File: src/rtl/post_box_fifo_engine.sv
// post_box_fifo_engine: Acorn POST pulse-protocol target engine with byte FIFOs to the host.
module post_box_fifo #(
  parameter int DEPTH = 16
) (
  input  logic                         clk,
  input  logic                         rst,
  input  logic                         flush,
  input  logic                         push,
  input  logic [7:0]                   din,
  input  logic                         pop,
  output logic [7:0]                   dout,
  output logic [$clog2(DEPTH+1)-1:0]   level,
  output logic                         full,
  output logic                         empty
);
  localparam int LW = $clog2(DEPTH + 1);
  localparam int AW = $clog2(DEPTH);
  logic [7:0]    r_mem [DEPTH];
  logic [LW-1:0] r_wp, r_rp;
  logic          w_push, w_pop;
  // a pop frees the slot the simultaneous push needs, so full+push+pop is lossless
  assign w_push = push && (!full || pop) && !flush;
  assign w_pop  = pop && !empty && !flush;
  assign level  = r_wp - r_rp;
  assign full   = level == LW'(DEPTH);
  assign empty  = level == '0;
  assign dout   = r_mem[r_rp[AW-1:0]];
  always_ff @(posedge clk or posedge rst) begin
    if (rst) begin
      r_wp <= '0;
      r_rp <= '0;
    end else if (flush) begin
      r_wp <= '0;
      r_rp <= '0;
    end else begin
      if (w_push) r_wp <= r_wp + LW'(1);
      if (w_pop) r_rp <= r_rp + LW'(1);
    end
  end
  always_ff @(posedge clk) begin
    if (w_push) r_mem[r_wp[AW-1:0]] <= din;
  end
endmodule

module post_box_fifo_engine #(
  parameter int T2H_DEPTH    = 16,
  parameter int H2T_DEPTH    = 16,
  parameter int BREAK_CYCLES = 1200
) (
  input  logic                             fpga_clock_48mhz,
  input  logic                             reset_in,
  input  logic                             testreq_3v,
  output logic                             testack_noe,
  input  logic [7:0]                       h2t_data,
  input  logic                             h2t_valid,
  output logic                             h2t_ready,
  output logic [7:0]                       t2h_data,
  output logic                             t2h_valid,
  input  logic                             t2h_ready,
  output logic [$clog2(H2T_DEPTH+1)-1:0]   h2t_level,
  output logic [$clog2(T2H_DEPTH+1)-1:0]   t2h_level,
  input  logic                             flush,
  output logic [7:0]                       abort_count
);
  localparam int BW = $clog2(BREAK_CYCLES + 1);
  typedef enum logic [1:0] {IDLE, OUT_BITS, IN_CHECK, IN_DATA} state_t;
  state_t        r_state;
  logic          r_req_s1, r_req_s2, r_req_d;
  logic [BW-1:0] r_low_cnt;
  logic [3:0]    r_pcnt;
  logic [2:0]    r_bitcnt;
  logic [7:0]    r_sr, r_abort;
  logic          r_out_ok, r_noe;
  logic          w_pulse, w_break, w_chk, w_abort;
  logic [3:0]    w_pcnt_nxt;
  logic          w_h2t_push, w_h2t_pop, w_h2t_full, w_h2t_empty;
  logic          w_t2h_push, w_t2h_pop, w_t2h_full, w_t2h_empty;
  logic [7:0]    w_h2t_head;
  assign w_pulse    = r_req_s2 && !r_req_d;
  assign w_break    = !r_req_s2 && r_low_cnt == BW'(BREAK_CYCLES - 1);
  assign w_pcnt_nxt = (&r_pcnt) ? r_pcnt : r_pcnt + 4'd1;
  // input check happens on every IN_CHECK pulse and on the 4th pulse of a command group
  assign w_chk      = r_state == IN_CHECK || ((r_state == IDLE || r_state == OUT_BITS) && w_pcnt_nxt == 4'd4);
  assign w_h2t_pop  = w_pulse && w_chk && !w_h2t_empty && !flush;
  assign h2t_ready  = !w_h2t_full || w_h2t_pop;
  assign w_h2t_push = h2t_valid && h2t_ready;
  assign w_t2h_push = w_break && r_state == OUT_BITS && r_bitcnt == 3'd7 && (r_pcnt == 4'd1 || r_pcnt == 4'd2);
  assign w_t2h_pop  = t2h_valid && t2h_ready;
  assign t2h_valid  = !w_t2h_empty;
  assign w_abort    = !flush && ((w_pulse && r_state == OUT_BITS && w_pcnt_nxt == 4'd3) || (w_break && r_state == IN_DATA));
  assign testack_noe = r_noe;
  assign abort_count = r_abort;
  post_box_fifo #(.DEPTH(H2T_DEPTH)) u_h2t (
    .clk(fpga_clock_48mhz), .rst(reset_in), .flush(flush),
    .push(w_h2t_push), .din(h2t_data), .pop(w_h2t_pop), .dout(w_h2t_head),
    .level(h2t_level), .full(w_h2t_full), .empty(w_h2t_empty)
  );
  post_box_fifo #(.DEPTH(T2H_DEPTH)) u_t2h (
    .clk(fpga_clock_48mhz), .rst(reset_in), .flush(flush),
    .push(w_t2h_push), .din({r_sr[6:0], r_pcnt == 4'd1}), .pop(w_t2h_pop), .dout(t2h_data),
    .level(t2h_level), .full(w_t2h_full), .empty(w_t2h_empty)
  );
  always_ff @(posedge fpga_clock_48mhz or posedge reset_in) begin
    if (reset_in) begin
      r_req_s1  <= 1'b0;
      r_req_s2  <= 1'b0;
      r_req_d   <= 1'b0;
      r_low_cnt <= '0;
    end else begin
      r_req_s1  <= testreq_3v;
      r_req_s2  <= r_req_s1;
      r_req_d   <= r_req_s2;
      r_low_cnt <= r_req_s2 ? '0 : (r_low_cnt == BW'(BREAK_CYCLES)) ? r_low_cnt : r_low_cnt + BW'(1);
    end
  end
  always_ff @(posedge fpga_clock_48mhz or posedge reset_in) begin
    if (reset_in) begin
      r_state  <= IDLE;
      r_noe    <= 1'b1;
      r_pcnt   <= '0;
      r_bitcnt <= '0;
      r_sr     <= '0;
      r_out_ok <= 1'b0;
      r_abort  <= '0;
    end else begin
      if (flush) begin
        r_state  <= IDLE;
        r_noe    <= 1'b1;
        r_pcnt   <= '0;
        r_bitcnt <= '0;
        r_out_ok <= 1'b0;
      end else if (w_pulse) begin
        r_pcnt <= w_pcnt_nxt;
        if (w_chk) begin
          r_noe <= w_h2t_empty;
          if (!w_h2t_empty) begin
            r_sr     <= w_h2t_head;
            r_bitcnt <= '0;
            r_state  <= IN_DATA;
          end else begin
            r_state <= IN_CHECK;
          end
        end else if (r_state == IN_DATA) begin
          r_noe    <= !r_sr[7];
          r_sr     <= {r_sr[6:0], 1'b0};
          r_bitcnt <= r_bitcnt + 3'd1;
          if (r_bitcnt == 3'd7) r_state <= IN_CHECK;
        end else if (w_pcnt_nxt == 4'd3) begin
          // an output command restarts from IDLE; the following break enters OUT_BITS
          r_noe    <= w_t2h_full;
          r_out_ok <= !w_t2h_full;
          r_state  <= IDLE;
        end else begin
          r_noe <= 1'b1;
        end
      end else if (w_break) begin
        r_noe    <= 1'b1;
        r_pcnt   <= '0;
        r_out_ok <= 1'b0;
        case (r_state)
          IDLE: begin
            if (r_pcnt == 4'd3 && r_out_ok) begin
              r_state  <= OUT_BITS;
              r_bitcnt <= '0;
            end
          end
          OUT_BITS: begin
            if (r_pcnt == 4'd1 || r_pcnt == 4'd2) begin
              r_sr     <= {r_sr[6:0], r_pcnt == 4'd1};
              r_bitcnt <= r_bitcnt + 3'd1;
              if (r_bitcnt == 3'd7) r_state <= IDLE;
            end
          end
          default: r_state <= IDLE;
        endcase
      end
      if (w_abort && r_abort != 8'hFF) r_abort <= r_abort + 8'd1;
    end
  end
endmodule

File: config.mk
export PLATFORM = ihp-sg13g2
export DESIGN_NAME = post_box_fifo_engine
export DESIGN_NICKNAME = d
export VERILOG_FILES = /design/src/rtl/post_box_fifo_engine.sv
export SDC_FILE = /design/constraint.sdc
export NUM_CORES = 1
export LEC_CHECK = 0
export ABC_AREA = 1
export ABC_CLOCK_PERIOD_IN_PS = 2200
export BUFFER_PORTS_ARGS = -buffer_cell sg13g2_buf_2
export CELL_PAD_IN_SITES_DETAIL_PLACEMENT = 0
export CELL_PAD_IN_SITES_GLOBAL_PLACEMENT = 1
export CORE_MARGIN = 22
export CORE_UTILIZATION = 30
export DETAILED_ROUTE_END_ITERATION = 10
export PLACE_DENSITY = 0.51
export SLEW_MARGIN = 20
export SYNTH_ARGS = -nofsm -noshare
export SYNTH_HDL_FRONTEND = slang
export SYNTH_SLANG_ARGS = --single-unit
File: constraint.sdc
create_clock -name fpga_clock_48mhz -period 2.2 [get_ports fpga_clock_48mhz]
set_clock_uncertainty 0.1 [all_clocks]
set_input_delay 0.44 -clock fpga_clock_48mhz [delete_from_list [all_inputs] [get_ports fpga_clock_48mhz]]
set_output_delay 0.44 -clock fpga_clock_48mhz [all_outputs]
set_load 0.05 [all_outputs]
==> flow_summary_export.csv, run 1 <==
group,metric,value,unit
critical_path,slowest_stage,"dfrbpq_2",
pwr,ir_drop,7.099,mV
critical_path,critPathMaxFanout,8,
critical_path,critPathTopFamily,"buffers and inverters",
finish,layout_commonest_cell,"nand2_1",
timing,period_needed,2069,ps
finish,diodes,0,
timing,finalHoldViolCount,0,
clocking,cts_sinks,317,
clocking,cts_buffers,49,
timing,slew_viol_final,0,
global_routing,grt_remaining_overflow,0,
flow_run,timing.max_cap.violations,0,
timing,period_share,94.05,%
yosys,synth_top_cell_by_area,"dfrbpq_1",
clocking,clk_latency,280,ps
critical_path,slowest_delay,230,ps
critical_path,critPathLaunchType,"register",
pwr,p_sw_share,20.01,%
finish,fin_nets,2441,
global_routing,grt_pass1_wl,104.9,mm
die,die_x,360.5,µm
drt,vias_per_cell,5.645,
timing,setup_violations,0,
clocking,cts_tree,"done",
drt,drc,0,
clocking,cts.path.max_buffers,3,
pwr,powerDensity,425.8,mW/mm²
yosys,synth_cells,1993,
pwr,p_switching,2.976,mW
drt,wl_per_cell,29.04,µm
place,placedCellCount,2364,
finish,synthToLayoutAreaGrowth,16.21,%
global_routing,grt_pass1_vias,14450,
yosys,synth.yosys.seq_area_share,51.67,%
timing,tightest_slew,561.6,ps
global_routing,track_usage,6.999,%
die,dieArea,0.1300,mm²
drt,wl_metal4,499,µm
yosys,ys_ff_latch,317,
timing,whs,99.40,ps
finish,seqCellArea,0.01553,mm²
pwr,power_frac_comb,9.3,%
place,pre_cts_ws,82.69,ps
yosys,yosysWarnings,1,
critical_path,worstSetupPathType,"register to output port",
finish,n_fill_cell,6559,
die,die_h,360.5,µm
yosys,syn_avg_cell_area,15.08,µm²
die,taps,0,
pwr,clkPwrFrac,34.2,%
timing,worst_slack,130.9,ps
drt,drt_iter0_markers,468,
worst_hold_path,hold_path.class,"register to register",
finish,multi_input_area,0.01211,mm²
timing,fmax,483.3,MHz
timing,drv_fanout,0,
drt,first_pass_iters,5,
run_status,status,"finished, final reports clean",
critical_path,critical_path_buf_inv_count,4,
die,fp.coreArea,0.09924,mm²
yosys,ys_types,36,
timing,slew_headroom,77.60,%
critical_path,path_cells,"inv_1 -> nor2_2 -> buf_4 -> buf_2 -> a221oi_1 -> o21ai_1 -> nand3_1 -> nand2_1 -> buf_4",
critical_path,critPathCaptureType,"output port",
finish,drive_gt1_share,9.687,%
global_routing,grt_max_degree,9,
yosys,synth.area.top_cells,"dfrbpq_1 (52%), nand2_1 (12%), nand3_1 (8.1%), o21ai_1 (6.9%), a21oi_1 (2.5%)",
pwr,power_leakage,4147,nW
drt,metal2Wirelength,37.65,mm
drt,wl_metal3,32.27,mm
place,dp_hpwl,53.61,mm
finish,final_cell_mix,"nand2_1 (501), dfrbpq_1 (315), nand3_1 (268), tiehi (256), o21ai_1 (229)",
clocking,path_clk_slew,30,ps
die,start_util,30.29,%
finish,finish.utilization,35.20,%
pwr,p_int,11.89,mW
global_routing,antenna_found_initial,0,
place,port_buffers,42,
pwr,p_total,14.87,mW
timing,rsz0062_at_grt,"true",
critical_path,cp_common_cell,"buf_4",
pwr,pwr-share-seq,56.5,%
drt,via_count,13700,
die,io_pins,43,
yosys,netlist.area_leader.share,51.67,%
clocking,cts_max_level,3,
finish,stdcell_count,2426,
place,gp_congestion,0.4865,
die,rows,83,
drt,wl,70.46,mm
drt,drtAntennaViolNets,0,
critical_path,worstPathArrival,1530,ps
critical_path,crit_required,1660,ps
yosys,synth_area,0.03006,mm²
clocking,cts-root-buf,"buf_16",
## worst paths after layout
kind	start	end	slack, ps	cells after the start
max	u_t2h.r_rp[1]	t2h_data[5]	130	9
min	r_req_s1	r_req_s2	100	0
max reg2reg	u_h2t.r_wp[0]	u_h2t.r_mem[3][1]	220	15
min reg2reg	r_req_s1	r_req_s2	100	0
max in group asynchronous	reset_in	u_h2t.r_wp[0]	1130	4
min in group asynchronous	reset_in	abort_count[7]	390	2
## flip-flops by register name, indices dropped and copies added (netlist names), 2 cells and up
| name | cells |
|---|---|
| abort_count | 8 |
| r_bitcnt | 3 |
| r_low_cnt | 11 |
| r_pcnt | 4 |
| r_sr | 8 |
| r_state | 2 |
| u_h2t.r_mem | 128 |
| u_h2t.r_rp | 5 |
| u_h2t.r_wp | 5 |
| u_t2h.r_mem | 128 |
| u_t2h.r_rp | 5 |
| u_t2h.r_wp | 5 |
## cells in the mapped netlist
cell and instances:
inv_4 6, a22oi_1 18, nor3_1 28, a21oi_2 3, tiehi 1, a21o_1 1, nor2b_2 2, mux2_1 8
nor3_2 1, dfrbpq_1 317, or2_1 1, buf_8 23, nand3_1 268, nor2_2 15, buf_16 2, a221oi_1 7
buf_4 24, buf_1 80, nand2b_1 68, nor4_1 2, nor2b_1 9, buf_2 12, xor2_1 9, nand4_1 4
inv_1 119, and2_1 1, nand2_1 502, nor2_1 90, o21ai_1 229, xnor2_1 18, nand2_2 31, inv_2 7
a21oi_1 83, inv_8 1, or4_1 1, nand3b_1 2
## area by class of cell
cell class	count	area share, %
clock buffers	50	6.431
inverters	133	2.265
multi-input cells	1401	34.67
flip-flops and latches	317	44.47
tie cells	256	5.319
repair buffers	269	6.846
## routing by layer
layer   vias up  track usage (%)  part of all wire (%)
Metal1     7383                -                     -
Metal2     6198            16.52                    53
Metal3      110            11.91                    46
Metal4        4                0                  0.71
Metal5        -                0                 0.060
## timing repair
action,in CTS,in global routing
hold buffers,0,0
cloned,0,0
setup buffers,1,11
gates resized for setup,15,28
pin swaps,3,9
setup endpoints to repair,9,141
## cell families after synthesis
group	Yosys count	share of synthesized area [%]
other	1	0.02415
XOR/XNOR	27	1.304
AND/OR/NAND/NOR	1025	27.77
flip-flops	317	51.67
buffers and inverters	274	8.161
multiplexers	8	0.4829
AO/OA/AOI/OAI	341	10.59
## power groups by stage
stage | clock network, mW | logic (mW) | registers [mW]
after global routing | 5.40 | 1.56 | 8.43
after CTS | 5.18 | 1.39 | 8.40
after detailed placement | 0 | 1.36 | 8.47
after floorplan | 0 | 0.934 | 8.32
after global placement | 0 | 1.36 | 8.47
final | 5.09 | 1.39 | 8.40
## stage by stage
| stage | area, µm² | setup TNS, ps |
|---|---|---|
| floorplan | 31910 | 0 |
| global placement | 32350 | 0 |
| detailed placement | 32350 | 0 |
| CTS | 34650 | -114.4 |
| global route | 34930 | -17.23 |
| finish | 34930 | 0 |
Power figures use the tool's default switching activity.
==> run 2: changes to the inputs <==
ABC_CLOCK_PERIOD_IN_PS = 1900   (was 2200)
PLACE_DENSITY = 0.53   (was 0.51)
clock period = 1.9 ns   (was 2.2 ns; I/O delays follow)
==> run 2 against run 1 <==
Against the previous run:
- the flow now finishes with violations (setup timing)
- critical path depth is 3 higher
- worst hold slack worse by 8.0 ps
- die area unchanged
- combinational power up 34%
- sequential share of layout area down 2.0 points
- first-iteration DRC count is 28% higher
- register-to-register slack worse by 160 ps
- final cell count grew 3.5%
- global-route usage hardly changed
- via count grew 3.6%
- design area is 4.9% higher
- critical path type unchanged
- largest power group unchanged
==> flow_summary_export.csv, run 2 (synthesis gave the netlist of run 1 again) <==
group,metric,value,unit
timing,worst_slack,-40.54,ps
critical_path,crit_required,1420,ps
pwr,p_total,17.46,mW
clocking,cts_tree,"done",
finish,fin_nets,2526,
flow_run,timing.max_cap.violations,0,
global_routing,antenna_found_initial,0,
timing,finalHoldViolCount,0,
die,start_util,30.29,%
die,dieArea,0.1300,mm²
worst_hold_path,hold_path.class,"register to register",
finish,drive_gt1_share,13.58,%
global_routing,grt_remaining_overflow,0,
drt,drt_iter0_markers,597,
pwr,powerDensity,476.4,mW/mm²
clocking,cts.path.max_buffers,3,
critical_path,critPathCaptureType,"output port",
critical_path,critPathMaxFanout,8,
timing,slew_headroom,83.82,%
place,gp_congestion,0.4992,
drt,drtAntennaViolNets,0,
drt,vias_per_cell,5.649,
drt,drc,0,
die,taps,0,
die,die_h,360.5,µm
die,die_x,360.5,µm
place,port_buffers,42,
timing,rsz0062_at_grt,"true",
drt,wl_per_cell,28.17,µm
timing,slew_viol_final,0,
clocking,path_clk_slew,30,ps
global_routing,grt_pass1_wl,105.5,mm
die,fp.coreArea,0.09924,mm²
timing,period_needed,1941,ps
clocking,cts_sinks,317,
timing,drv_fanout,0,
critical_path,critPathLaunchType,"register",
critical_path,worstSetupPathType,"register to output port",
finish,layout_commonest_cell,"nand2_1",
drt,via_count,14190,
timing,tightest_slew,405.8,ps
finish,synthToLayoutAreaGrowth,21.94,%
drt,first_pass_iters,5,
global_routing,grt_max_degree,9,
run_status,violations,"setup timing",
finish,final_cell_mix,"nand2_1 (483), dfrbpq_1 (305), nand3_1 (268), tiehi (256), o21ai_1 (229)",
clocking,cts-root-buf,"buf_16",
die,io_pins,43,
clocking,cts_max_level,3,
timing,setup_violations,7,
run_status,status,"finished with violations",
clocking,clk_latency,280,ps
drt,wl,70.73,mm
finish,diodes,0,
timing,fmax,515.3,MHz
clocking,cts_buffers,49,
timing,whs,91.44,ps
pwr,power_leakage,4079,nW
timing,period_share,102.1,%
global_routing,grt_pass1_vias,14790,
pwr,ir_drop,7.769,mV
global_routing,track_usage,6.998,%
critical_path,worstPathArrival,1460,ps
place,dp_hpwl,53.78,mm
die,rows,83,
run 2: cell count changes in the layout (fill, tap and decap cells not counted), moves of 3 or more:
| cell | change |
|---|---|
| nor2_2 | +7 |
| dfrbpq_1 | -10 |
| a21oi_1 | -3 |
| nand2_2 | +18 |
| dfrbpq_2 | +10 |
| a21oi_2 | +3 |
| buf_2 | +9 |
| inv_1 | -3 |
| buf_8 | +49 |
| nand2_1 | -18 |
| buf_1 | +23 |
| buf_16 | +3 |
| nor2_1 | -7 |
run 2: final timing paths:
| check | startpoint | endpoint | slack (ps) | depth (start not counted) |
|---|---|---|---|---|
| worst max-delay path | u_t2h.r_rp[0] | t2h_data[0] | -40 | 12 |
| worst min-delay path | r_req_s1 | r_req_s2 | 90 | 0 |
| worst max register to register | u_t2h.r_rp[0] | u_t2h.r_mem[10][5] | 60 | 17 |
| worst min register to register | r_req_s1 | r_req_s2 | 90 | 0 |
| max in group asynchronous | reset_in | abort_count[3] | 920 | 4 |
| min in group asynchronous | reset_in | r_req_s2 | 360 | 2 |
run 2: timing repair:
action / in CTS / in global routing
pin swaps: 25 / 41
setup endpoints to repair: 13 / 255
gates resized for setup: 56 / 73
hold buffers: 0 / 0
setup buffers: 17 / 44
run 2: where the power goes:
part | switching [mW] | internal [mW] | total (mW)
combinational | 1.17 | 0.695 | 1.86
sequential | 0.238 | 9.48 | 9.72
clock | 2.08 | 3.79 | 5.88
run 2: through the flow:
| stage | utilization, % | cell area, µm² | instances | setup slack [ps] | TNS (ps) |
|---|---|---|---|---|---|
| floorplan | - | 31960 | 2248 | -201.9 | -22930 |
| finish | 36.93 | 36650 | 2511 | -40.54 | -112.6 |
| global placement | 33.44 | 33190 | 2401 | -38.50 | -49.29 |
| global route | 36.93 | 36650 | 2511 | -203.0 | -7733 |
| CTS | 36.19 | 35920 | 2468 | -122.1 | -775.1 |
| detailed placement | 33.44 | 33190 | 2401 | -14.61 | -40.15 |
run 2: area by class of cell:
cell class	instances	area, µm²
Clock buffer	50	2246
Fill cell	6473	62590
Inverter	133	814.7
Multi-Input combinational cell	1401	12230
Sequential cell	317	15550
Tie cell	256	1858
Timing Repair Buffer	354	3946
run 2: critical path, cell delays in order (launching register included):
cell and delay, ps:
dfrbpq_2 210, buf_8 110, nand2_2 40, inv_2 40, buf_8 90, buf_8 80
buf_1 70, buf_8 70, nand2_2 30, nand3_1 150, a21oi_2 140, nor2_2 60
buf_8 90
run 2: per-layer routing:
metal	vias to the layer above	routed length, µm	global-route usage (%)	share of wire [%]
Metal1	7577	-	-	-
Metal5	-	0	0	0
Metal4	0	1160	0.01620	1.6
Metal3	155	32380	11.85	46
Metal2	6453	37190	16.57	53
==> run 3: changes to the inputs <==
RECOVER_POWER = 25   (was unset)
==> run 3 against run 2 <==
Against the previous run:
- the run still ends with setup timing unresolved
- design area is essentially flat
- total power is essentially flat
- die area is the same
- critical path depth shrank 2
- combinational power is essentially flat
- global-route usage is the same
- clock power is essentially flat
- final cell count is the same
- non-clock buffer count is the same
- fmax grew 0.50%
- worst hold slack is essentially flat
- routed wire length is essentially flat
- critical endpoint is now t2h_data[3]
==> flow_summary_export.csv, run 3 (synthesis gave the netlist of run 1 again) <==
group,metric,value,unit
die,die_h,360.5,µm
finish,synthToLayoutAreaGrowth,21.82,%
flow_run,timing.max_cap.violations,0,
clocking,cts_buffers,49,
die,fp.coreArea,0.09924,mm²
clocking,path_clk_slew,30,ps
run_status,violations,"setup timing",
drt,via_count,14150,
timing,fmax,517.9,MHz
critical_path,critPathMaxFanout,8,
timing,slew_headroom,84.04,%
drt,first_pass_iters,5,
die,rows,83,
global_routing,grt_max_degree,9,
place,port_buffers,42,
finish,finalInstanceArea,0.03662,mm²
clocking,hold_buffers,0,
die,die_x,360.5,µm
global_routing,grt-busiest-layer,"Metal2",
finish,fin_nets,2526,
place,dp_hpwl,53.78,mm
pwr,ir_drop,7.739,mV
timing,fin_tns_setup,-95.99,ps
pwr,p_total,17.45,mW
place,pre_cts_ws,-14.61,ps
finish,final_cell_mix,"nand2_1 (485), dfrbpq_1 (306), nand3_1 (268), tiehi (256), o21ai_1 (229)",
clocking,cts-root-buf,"buf_16",
clocking,cts_max_level,3,
timing,tightest_slew,400.3,ps
finish,drive_gt1_share,13.22,%
drt,vias_per_cell,5.637,
critical_path,worstPathArrival,1450,ps
critical_path,critPathCaptureType,"output port",
timing,period_share,101.6,%
die,io_pins,43,
drt,drc,0,
die,dieArea,0.1300,mm²
timing,setup_violations,5,
clocking,cts_sinks,317,
critical_path,slowest_stage,"dfrbpq_2",
place,dpl_cell_area,0.03319,mm²
timing,finalHoldViolCount,0,
finish,diodes,0,
die,start_util,30.29,%
critical_path,critPathTopFamily,"compound AO/OA/AOI/OAI gates",
critical_path,cp_common_cell,"buf_8",
drt,wl,70.67,mm
global_routing,metal4_usage,0.01620,%
global_routing,use_metal2,16.57,%
critical_path,critical_path_buf_inv_count,5,
timing,rsz0062_at_grt,"true",
place,gp_congestion,0.4992,
clocking,cts_tree,"done",
timing,drv_fanout,0,
timing,worst_slack,-30.96,ps
global_routing,track_usage,6.998,%
die,taps,0,
clocking,cts.path.max_buffers,3,
critical_path,worstSetupPathType,"register to output port",
drt,wl_per_cell,28.14,µm
run_status,status,"finished with violations",
worst_hold_path,hold_path.class,"register to register",
drt,drtAntennaViolNets,0,
drt,drt_iter0_markers,598,
critical_path,slowest_delay,210,ps
critical_path,path_cells,"buf_8 -> nand2_2 -> inv_2 -> buf_8 -> buf_8 -> a221oi_1 -> o21ai_1 -> o21ai_1 -> a21oi_2 -> buf_8",
global_routing,grt_remaining_overflow,0,
clocking,clk_latency,280,ps
global_routing,use_metal3,11.85,%
global_routing,grt_pass1_wl,105.5,mm
global_routing,grt_pass1_vias,14790,
pwr,power_leakage,4080,nW
global_routing,antenna_found_initial,0,
finish,layout_commonest_cell,"nand2_1",
timing,whs,91.07,ps
timing,period_needed,1931,ps
pwr,powerDensity,476.5,mW/mm²
timing,slew_viol_final,0,
critical_path,critPathLaunchType,"register",
critical_path,crit_required,1420,ps
==> run 3: timing repair <==
| action | CTS | global route |
|---|---|---|
| setup endpoints to repair | 13 | 255 |
| pin swaps | 25 | 41 |
| setup buffers | 17 | 44 |
| gates resized for setup | 56 | 73 |
==> run 3: path summary, 6_finish.rpt <==
path / start / endpoint / slack [ps] / depth (start not counted)
max: u_t2h.r_rp[0] / t2h_data[3] / -30 / 10
max reg2reg: u_t2h.r_rp[0] / u_t2h.r_mem[10][5] / 60 / 17
min: r_req_s1 / r_req_s2 / 90 / 0
max in group asynchronous: reset_in / r_sr[7] / 790 / 4
min reg2reg: r_req_s1 / r_req_s2 / 90 / 0
min in group asynchronous: reset_in / r_req_s2 / 350 / 2
==> run 3: area by class of cell <==
class                      instances  area [µm²]
tie                              256        1858
inverter                         133       814.7
fill                            6477       62630
clock buffer                      50        2246
timing repair buffer             354        3932
multi-input combinational       1401       12220
sequential                       317       15550
==> run 3: report_power, final <==
part	switching (mW)	internal (mW)
Clock	2.08	3.79
Sequential	0.238	9.48
Combinational	1.16	0.693
==> run 3: worst reg2reg max path, stage delays in order (launching register included) <==
cell and delay [ps]:
dfrbpq_2 220, buf_1 90, nand2_2 60, a21oi_2 110, nand2_2 90, nand3_1 60, nand2_1 50, nand2_1 60
nand2_2 60, nand3_1 80, buf_1 100, nand3_1 110, nor2b_2 80, buf_8 90, buf_4 100, nand2_2 140
nand2_1 70, nand2_1 50
==> run 3: routing by layer <==
metal,up-vias,wire (µm)
Metal2,6437,37260
Metal5,-,3
Metal1,7573,-
Metal4,2,1012
Metal3,142,32390
==> run 3: per-stage QoR <==
step,instances,util (%)
floorplan,2248,-
global placement,2401,33.44
detailed placement,2401,33.44
CTS,2468,36.19
global route,2511,36.90
finish,2511,36.90
